File: config.mk
export PLATFORM = asap7
export DESIGN_NAME = mem_arbiter
export DESIGN_NICKNAME = d
export VERILOG_FILES = /design/src/rtl/mem_arbiter_pkg.sv /design/src/rtl/mem_arbiter.sv
export SDC_FILE = /design/constraint.sdc
export NUM_CORES = 1
export LEC_CHECK = 0
export BUFFER_PORTS_ARGS = -buffer_cell BUFx2_ASAP7_75t_R
export CAP_MARGIN = 40
export CORE_MARGIN = 2
export CORE_UTILIZATION = 40
export CORNER = TC
export DETAILED_ROUTE_END_ITERATION = 16
export PLACE_DENSITY = 0.72
export SYNTH_ARGS = -nofsm -noshare
export SYNTH_HDL_FRONTEND = slang
export SYNTH_SLANG_ARGS = --single-unit
File: constraint.sdc
# times in ps, capacitances in fF
create_clock -name CLK -period 477 [get_ports CLK]
set_input_delay 23.85 -clock CLK [delete_from_list [all_inputs] [get_ports CLK]]
set_output_delay 23.85 -clock CLK [all_outputs]
set_load 2 [all_outputs]
File: src/rtl/mem_arbiter_pkg.sv
// Shared types for the instruction/data RAM arbiter: RAM handshake states,
// the machine word and the arbiter FSM encoding.
package mem_arbiter_pkg;

   localparam int unsigned WORD_W         = 32;
   localparam int unsigned STARVE_MAX_DEF = 4;

   typedef logic [WORD_W-1:0] word_t;

   // RAM handshake as reported by the memory controller
   typedef enum logic [1:0] {
      FREE   = 2'd0,
      BUSY   = 2'd1,
      ACCESS = 2'd2,
      ERROR  = 2'd3
   } ramstate_t;

   // Arbiter ownership of the single RAM port
   typedef enum logic [1:0] {
      IDLE  = 2'd0,
      GNT_I = 2'd1,
      GNT_D = 2'd2
   } arb_state_t;

endpackage : mem_arbiter_pkg

File: src/rtl/mem_arbiter.sv
// mem_arbiter: shares one single-ported RAM between instruction fetch and data
// access. One requester is granted at a time and holds the port until the RAM
// reports ACCESS. Data wins ties, but after STARVE_MAX consecutive data grants
// with a fetch pending the next grant goes to fetch.
//
// Ports
//   CLK, nRST                 clock (rising edge), async active-low reset
//   iREN, iaddr               fetch request and word address
//   iwait, iload              fetch stall (0 only in completing cycle), fetched word
//   dREN, dWEN, daddr, dstore data request (write wins if both), address, write data
//   dwait, dload              data stall (0 only in completing cycle), read data
//   halt                      blocks new fetch grants; data still served
//   ramREN, ramWEN            RAM strobes
//   ramaddr, ramstore         RAM address and write data
//   ramload, ramstate         RAM read data and handshake state
module mem_arbiter
   import mem_arbiter_pkg::*;
#(
   parameter int unsigned STARVE_MAX = STARVE_MAX_DEF
) (
   input  logic      CLK,
   input  logic      nRST,
   input  logic      iREN,
   input  word_t     iaddr,
   output logic      iwait,
   output word_t     iload,
   input  logic      dREN,
   input  logic      dWEN,
   input  word_t     daddr,
   input  word_t     dstore,
   output logic      dwait,
   output word_t     dload,
   input  logic      halt,
   output logic      ramREN,
   output logic      ramWEN,
   output word_t     ramaddr,
   output word_t     ramstore,
   input  word_t     ramload,
   input  ramstate_t ramstate
);

   localparam int unsigned CNT_W = $clog2(STARVE_MAX + 1);

   arb_state_t       state_q, state_d;
   logic [CNT_W-1:0] cnt_q, cnt_d;
   word_t            addr_q, addr_d;
   word_t            data_q, data_d;
   logic             wen_q, wen_d;
   logic             retry_q, retry_d;

   logic             d_req;
   logic             cnt_ok;

   // State, latched access and starvation counter
   always_ff @(posedge CLK or negedge nRST) begin
      if (!nRST) begin
         state_q <= IDLE;
         cnt_q   <= '0;
         addr_q  <= '0;
         data_q  <= '0;
         wen_q   <= 1'b0;
         retry_q <= 1'b0;
      end else begin
         state_q <= state_d;
         cnt_q   <= cnt_d;
         addr_q  <= addr_d;
         data_q  <= data_d;
         wen_q   <= wen_d;
         retry_q <= retry_d;
      end
   end

   // Grant selection, RAM drive and requester handshake
   always_comb begin
      state_d  = state_q;
      cnt_d    = cnt_q;
      addr_d   = addr_q;
      data_d   = data_q;
      wen_d    = wen_q;
      retry_d  = 1'b0;
      iwait    = 1'b1;
      dwait    = 1'b1;
      iload    = '0;
      dload    = '0;
      ramREN   = 1'b0;
      ramWEN   = 1'b0;
      ramaddr  = '0;
      ramstore = '0;

      d_req  = dREN | dWEN;
      cnt_ok = (cnt_q < CNT_W'(STARVE_MAX));

      unique case (state_q)
         IDLE: begin
            if (d_req && (cnt_ok || !iREN || halt)) begin
               state_d = GNT_D;
               addr_d  = daddr;
               data_d  = dstore;
               wen_d   = dWEN;
               // Only data grants that bypass a live fetch count toward starvation
               if (iREN && !halt) begin
                  if (cnt_ok) begin
                     cnt_d = cnt_q + CNT_W'(1);
                  end
               end else if (!iREN) begin
                  cnt_d = '0;
               end
            end else if (iREN && !halt) begin
               state_d = GNT_I;
               addr_d  = iaddr;
               data_d  = '0;
               wen_d   = 1'b0;
               cnt_d   = '0;
            end else if (!iREN) begin
               cnt_d = '0;
            end
         end

         GNT_I, GNT_D: begin
            ramaddr  = addr_q;
            ramstore = data_q;
            // retry_q marks the one-cycle strobe gap after an ERROR; RAM status is ignored then
            if (!retry_q) begin
               ramREN = !wen_q;
               ramWEN = wen_q;
               if (ramstate == ACCESS) begin
                  state_d = IDLE;
                  if (state_q == GNT_I) begin
                     iwait = 1'b0;
                     iload = ramload;
                  end else begin
                     dwait = 1'b0;
                     dload = wen_q ? '0 : ramload;
                  end
               end else if (ramstate == ERROR) begin
                  retry_d = 1'b1;
               end
            end
         end

         default: begin
            state_d = IDLE;
         end
      endcase
   end

endmodule : mem_arbiter

* After elaboration in Yosys (flattened, before gate mapping)
Index checks and enable logic that the tools add are counted.
** Cells by class
- Bitwise logic cells :: 1
- Muxes and demuxes :: 43
- Magnitude comparators :: 1
- Eq/ne operators :: 8
- Add/subtract/negate cells :: 1
- Reductions and logical operators :: 13
** Operator list (count)
- $mux W32 :: 15
- $mux W1 :: 18
- $mux W3 :: 5
- $mux W2 :: 4
- $eq A2 B2 Y1 const B :: 3
- $ne A3 B3 Y1 const B :: 2
- $ne A2 B2 Y1 const B :: 2
- $pmux W2 S2 :: 1
- $reduce_and A2 Y1 :: 2
- $add A3 B1 Y3 const B :: 1
- $logic_not A1 Y1 :: 3
- $lt A3 B3 Y1 const B :: 1
- $reduce_and A3 Y1 :: 1
- $eq A2 B1 Y1 const B :: 1
- $logic_and A1 B1 Y1 :: 2
- $logic_not A2 Y1 :: 1
- $logic_or A1 B1 Y1 :: 2
- $reduce_bool A2 Y1 :: 1
- $reduce_or A2 Y1 :: 1
- $or A1 B1 Y1 :: 1
** Storage, ports and cells
- Register bits after elaboration :: 71
- Output and inout port bits :: 132
- Word-level logic and storage cells :: 73
- Input port bits :: 136

* Longest topological paths before layout
Gate-level depths: netlist (run 1).
- Depth after elaboration :: 6
- Mapped depth :: 6
- Depth with buffers taken out :: 4

* Least setup slack after synthesis (run 1)
No wires, ideal clock.
- Path type :: reg2out
- Start :: reg retry_q
- End :: out dload[0]
- Buffers on the path :: 1
- Arrival :: 209.6 ps
- Data required time :: 453.2 ps
- Cell stages (with the launch flop) :: 5
- Slack :: 243.5 ps
- Cells stage by stage :: DFFASRHQNx1 > AND3x1 > AND4x1 > BUFx2 > AND2x2
** Between the ends
- Longest elaborated chain between the ends :: 2
** Ends and longest elaborated chain
- start: declaration :: RTL line mem_arbiter.sv:49 : logic retry_q, retry_d;
- start signal: assignment :: RTL line mem_arbiter.sv:69 : retry_q <= retry_d;
- $mux W32 :: RTL line mem_arbiter.sv:123 : if (!retry_q) begin
- $mux W32 :: RTL line mem_arbiter.sv:93 : unique case (state_q)
- end: declaration :: RTL line mem_arbiter.sv:32 : output word_t dload,
No other way between the ends.

* Worst setup path in the final report (run 1)
- Start :: reg retry_q
- End :: out dload[15]
The elaborated chain is that of the path after synthesis.

==> results of run 1 <==
-- worst max-delay path: cells and delay by family (launching register included) --
family                 cells  cell delay (ps)
flip-flops                 1               76
buffers and inverters      1               23
AND/OR/NAND/NOR            3              198
-- sequential cells by signal, indices dropped and copies added (netlist names) --
name,cells
addr_q,32
data_q,32
state_q,2
retry_q,1
cnt_q,3
wen_q,1
-- layer usage --
layer / up-vias / part of all wire / GRT usage
M7: - / 0 / 0
M6: 0 / 0 / 0
M3: 519 / 0.44 / 0.163
M4: 143 / 0.15 / 0.0470
M1: 2425 / - / -
M2: 3276 / 0.33 / 0.177
M5: 0 / 0.086 / 0.0461
-- path summary, 6_finish.rpt --
path	endpoint	slack, ps
max in group asynchronous	addr_q[30]	331
min reg2reg	addr_q[11]	58
max	dload[15]	89
max reg2reg	addr_q[12]	142
min in group CLK	addr_q[0]	2
min	data_q[6]	-0.5
-- layout make-up --
type / count / area, sq um
Tap cell: 92 / 2.68
Fill cell: 836 / 58.1
Multi-Input combinational cell: 290 / 30.0
Sequential cell: 71 / 26.9
Clock buffer: 11 / 1.20
Timing Repair Buffer: 413 / 30.4
Tie cell: 71 / 3.11
Clock inverter: 4 / 0.365
Inverter: 78 / 3.43
-- power breakdown --
part,internal (mW),switching [mW],total [mW],leakage (nW)
sequential,0.267,0.0604,0.328,12.6
combinational,0.195,0.196,0.391,62.5
clock,0.0490,0.0648,0.114,1.88
-- placed cells by master, fill, tap and decap left out, types with 3 or more instances in the layout --
| cell type | count |
|---|---|
| AND2x2 | 68 |
| AND3x1 | 6 |
| AND5x1 | 3 |
| AO21x1 | 4 |
| AO32x1 | 13 |
| AO32x2 | 21 |
| AOI22x1 | 32 |
| BUFx2 | 408 |
| BUFx3 | 3 |
| BUFx4 | 9 |
| DFFASRHQNx1 | 71 |
| INVx1 | 77 |
| NAND2x1 | 33 |
| NOR2x1 | 65 |
| OA211x2 | 33 |
| TIEHIx1 | 71 |
-- what timing repair did --
| action | in CTS | in global routing |
|---|---|---|
| endpoints found under the setup margin | 0 | 0 |
| hold endpoints to repair | 109 | 40 |
| hold buffers | 97 | 43 |
-- per-stage QoR --
| stage | worst slack (ps) | hold slack, ps |
|---|---|---|
| 2_1_floorplan | 244 | 2.69 |
| 3_3_place_gp | 163 | 46.6 |
| 3_5_place_dp | 158 | 47.3 |
| 4_1_cts | 87.1 | 0.0457 |
| 5_1_grt | 73.2 | 0.113 |
| 6_report | 88.5 | -0.490 |
-- kinds of logic (layout without fill, tap and decap cells) --
logic type                Yosys count  in the layout
and+or+nand+nor                   182            182
xor gates and xnor gates            1              1
DFF                                71             71
AOI/OAI and AO/OA                 107            107
other                               1             71
buffers and inverters             118            506
==> results.md, run 1 <==
* Critical Path Sink Type: output pin
* Required time worst endpoint at 453 ps
* Antenna-violating nets left at 0
* Achievable frequency at 2570 MHz
* M2 wire length at 704 microns
* Area leader, netlist: DFFASRHQNx1
* Number of warning messages in the yosys log at 1
* Number of search-and-repair iterations in the first detailed-routing pass at 4
* Fraction of layout cells with a size suffix above 1 at 0.594
* Most common cell in the synthesized netlist: INVx1
* Combinational family with the most area after synthesis: simple AND/OR/NAND/NOR gates
* Cell with the largest stage delay on the worst path: AND4x1
* Worst VDD drop at 2380 uV
* Number of antenna diodes at 0
* Result of the run: finished, violations left
* Detailed-route wire length per cell at 2.10 microns
* Register area share after synthesis at 0.421
* Share of async-settable or async-resettable flops after synthesis at 1.00
* Share of the clock period used by the worst path at 0.814
* Final hold vios at 1
* Final standard cell utilization of the core at 0.628
* Maximum number of pins on one net before global-route repair at 70
* Area growth from synthesis to final layout at 53.4%
* Adder-cell area share of the yosys netlist at 0
* Hold Crit Class: in -> async
* DP Wirelength at 1.60 mm
* Tightest Pin Transition at 207 ps
* Total negative setup slack at 0 ps
* M3 WL at 957 microns
* Non-filler cells, final at 1030
* Summed area of non-filler cells in the final layout at 98.2 sq um
* Max-Slew Margin vs Limit at 0.352
* Cell breakdown of the critical path: AND3x1, AND4x1, AND2x2, BUFx2
* Syn avg cell area at 0.133 sq um
* Setup violation total in the final timing report at 0
* TritonCTS clock tree: built
* Post-cts sizing count at 0
* Overall global routing resource usage at 0.0878
* Number of I/O pins at 268
* Top cells by area, synth: DFFASRHQNx1 (42%), AND2x2 (9.3%), NOR2x1 (8.9%)
* Total setup buffers inserted after CTS at 0
* Clock transition at the registers of the reported paths at 25 ps
* Distinct cells, synth at 28
* Placement Cell Area at 86.4 sq um
* Floorplan Core Area at 156 sq um
* DR WL M4 at 315 microns
* Vias at 6363
* Number of buffers on the longest clock path at 2
* Total Die Area at 277 sq um
* Root buffer cell: BUFx4
* Max Cap Violations at 0
* Clock period minus final worst setup slack at 388 ps
* Critical path start-end classification: reg -> out
* Leading post-synthesis cells by instance count: INVx1 (77), DFFASRHQNx1 (71), AND2x2 (68)
* Maximum fanout along the worst path at 32
* Max H-tree Level at 3
* Top cell type's share of synthesized area at 0.421
* Total wire length at 2.16 mm
* Die width at 16.6 microns
* Buffers added on ports at 267
* Reported leakage power at 76.9 nW
* Unrepaired setup endpoints after global routing: false
* Violated checks: hold timing
* Depth of the worst register-to-register path at 6
* Wire length of the first global-routing pass at 3.18 mm
* Xor-xnor portion of the synthesized cell area at 0.00251
* Placer congestion estimate at 0.552
* Simple-gate area share of the yosys netlist at 0.253
* Number of nets in the layout at 1070
* Chip height at 16.6 microns
* # rows at 46
* Hold WS at -0.490 ps
* Detailed Route Iter0 Violations at 145
* Congestion Overflow GR at 0
* Number of buffers created by CTS at 9
* Area of the mapped netlist at 64.0 sq um
* Cell count after placement at 875
* Crit path from: retry_q
* Count of state elements after synthesis at 71
* P per Cell Area at 8490 nW/um^2
* Power consumption at 833 uW
* Via density per instance at 6.18
* # clock sinks at 71
* Commonest register cell after synthesis: DFFASRHQNx1
* Final setup skew at 4.05 ps
* Number of global-route vias before repair at 5913
* Clock latency reported for the late side of the worst-skew pair at 62 ps
* Reg2reg start: cnt_q[2]
* Cell count after synthesis at 480
* Effective utilization at floorplan at 0.409
* Data arrival at the endpoint of the critical path at 365 ps
* Startpoint Class: register
* Max-slew violation count at 0
* CP peak stage delay at 112 ps
* DRC violation count after routing at 0
* Compound-cell area share of the yosys netlist at 0.214
(Power assumes the default switching activity.)
==> run 2, diff against run 1 <==
clock period = 410 ps   (was 477 ps; I/O delays follow)
==> results.md, run 2 (same netlist as run 1, synthesis figures left out) <==
* DRC violation count after routing at 0 (unchanged)
* Placement-stage worst setup slack at 87.0 ps (-70.7 ps)
* Clock transition at the registers of the reported paths at 26 ps (about the same)
* Max-Slew Margin vs Limit at 0.381 (+0.0295)
* Worst VDD drop at 2620 uV (+10%)
* Most frequent cells in the layout: BUFx2 (433), INVx1 (77), DFFASRHQNx1 (71), TIEHIx1 (71), AND2x2 (68)
* Number of search-and-repair iterations in the first detailed-routing pass at 4 (unchanged)
* Number of antenna diodes at 0 (unchanged)
* Number of global-route vias before repair at 6128 (+3.6%)
* Post-cts sizing count at 0 (unchanged)
* Total wire length at 2.13 mm (-1.6%)
* Number of I/O pins at 268 (unchanged)
* Maximum fanout along the worst path at 24 (-25%)
* Congestion Overflow GR at 0 (unchanged)
* Setup violation total in the final timing report at 0 (unchanged)
* Number of nets in the layout at 1099 (+2.7%)
* Setup WS post-layout at 49.3 ps (-39.2 ps)
* Total Die Area at 277 sq um (unchanged)
* Buffering stage count on the worst path with inverters included at 2 (+1)
* Cell with the largest stage delay on the worst path: XNOR2x2
* Maximum number of pins on one net before global-route repair at 55 (-21%)
* Non-filler cells, final at 1058 (+2.7%)
* Result of the run: finished clean
* Clock period minus final worst setup slack at 361 ps
* DP Wirelength at 1.61 mm (+0.86%)
* Hold Crit Class: in -> async
* Area growth from synthesis to final layout at 56.6%
* Overall global routing resource usage at 0.0900 (+0.00220)
* Data arrival at the endpoint of the critical path at 340 ps (-24 ps)
* Via density per instance at 6.09 (-1.4%)
* Vias at 6444 (+1.3%)
* Wire length of the first global-routing pass at 3.28 mm (+2.9%)
* Die width at 16.6 microns (unchanged)
* Required time worst endpoint at 390 ps (-64 ps)
* Fraction of layout cells with a size suffix above 1 at 0.606 (+0.0118)
* Detailed-route wire length per cell at 2.01 microns (-4.2%)
* TritonCTS clock tree: built
* Final hold vios at 0 (-1)
* Number of buffers on the longest clock path at 2 (unchanged)
* Max-slew violation count at 0 (unchanged)
* # clock sinks at 71 (unchanged)
* Detailed Route Iter0 Violations at 196 (+35%)
* Critical Path Sink Type: output pin
* Registers with the most flip-flops: addr_q (32), data_q (32), cnt_q (3)
* CP peak stage delay at 87 ps (-26 ps)
* Max Cap Violations at 0 (unchanged)
* Critical path start-end classification: reg -> out
* Total negative setup slack at 0 ps (unchanged)
* Achievable frequency at 2770 MHz
* Max H-tree Level at 3 (unchanged)
* Clock latency reported for the late side of the worst-skew pair at 62 ps (about the same)
* # rows at 46 (unchanged)
* Startpoint Class: register
* Final setup skew at 3.66 ps (-0.395 ps)
* Number of buffers created by CTS at 9 (unchanged)
* P per Cell Area at 9990 nW/um^2 (+18%)
* Cell breakdown of the critical path: XNOR2x2, BUFx6f, NOR2x1, BUFx2
* Antenna-violating nets left at 0 (unchanged)
* Share of the clock period used by the worst path at 0.880
* Effective utilization at floorplan at 0.409 (unchanged)
* Placer congestion estimate at 0.537 (-2.8%)
* Floorplan Core Area at 156 sq um (unchanged)
* Unrepaired setup endpoints after global routing: false
* Most common cell after layout, fill and taps aside: BUFx2
* Final standard cell utilization of the core at 0.641 (+0.0131)
* Buffers added on ports at 267 (unchanged)
* Chip height at 16.6 microns (unchanged)
* Root buffer cell: BUFx4
* Reported leakage power at 79.1 nW (+2.9%)
* Cell family with the largest share of critical-path delay: XOR/XNOR gates
* Cell count after placement at 878 (+0.34%)
* Tightest Pin Transition at 198 ps (-9.45 ps)
[run 2: cell count changes in the layout (fill, tap and decap cells not counted)]
cell,before,now
BUFx10,2,1
BUFx2,408,433
BUFx3,3,6
BUFx6f,2,3
INVx3,1,0
INVx4,2,3
[run 2: cell type report]
type | count | area (sq um)
flip-flops and latches | 71 | 26.9
inverters | 78 | 3.43
multi-input cells | 290 | 30.0
fillers | 786 | 56.1
well taps | 92 | 2.68
clock inverters | 4 | 0.379
repair buffers | 442 | 32.5
clock buffers | 10 | 1.12
tie cells | 71 | 3.11
[run 2: final timing paths]
path	startpoint	slack [ps]	cells after the start	end
max	state_q[1]	49	4	ramstore[5]
min	nRST	1	2	data_q[8]
max reg2reg	cnt_q[2]	72	6	addr_q[25]
min reg2reg	addr_q[28]	59	1	addr_q[28]
max in group asynchronous	nRST	282	3	data_q[26]
min in group CLK	daddr[28]	2	4	addr_q[28]
[run 2: report_power, final]
part / internal, mW / switching (mW)
logic: 0.252 / 0.236
clock network: 0.0549 / 0.0759
registers: 0.311 / 0.0705
total: 0.618 / 0.383
[run 2: repair_timing]
item	CTS	global route
hold buffers	166	0
setup buffers	0	0
hold endpoints to repair	109	0
[run 2: metrics by stage]
stage | hold slack, ps | power [mW] | cell area [sq um]
2_1_floorplan | -0.663 | 0.666 | 67.0
3_5_place_dp | 43.5 | 0.816 | 86.6
5_1_grt | 1.00 | 1.04 | 100
4_1_cts | 0.365 | 1.00 | 100
3_3_place_gp | 42.4 | 0.810 | 86.6
6_report | 1.03 | 1.00 | 100
[run 2: routing by layer]
layer	global-route usage	part of all wire	wire length (microns)	vias up
M5	0.0401	0.067	143	2
M7	0	0	0	-
M1	-	-	-	2482
M4	0.0487	0.14	301	140
M3	0.172	0.45	951	490
M6	0	0	0	0
M2	0.182	0.34	731	3330
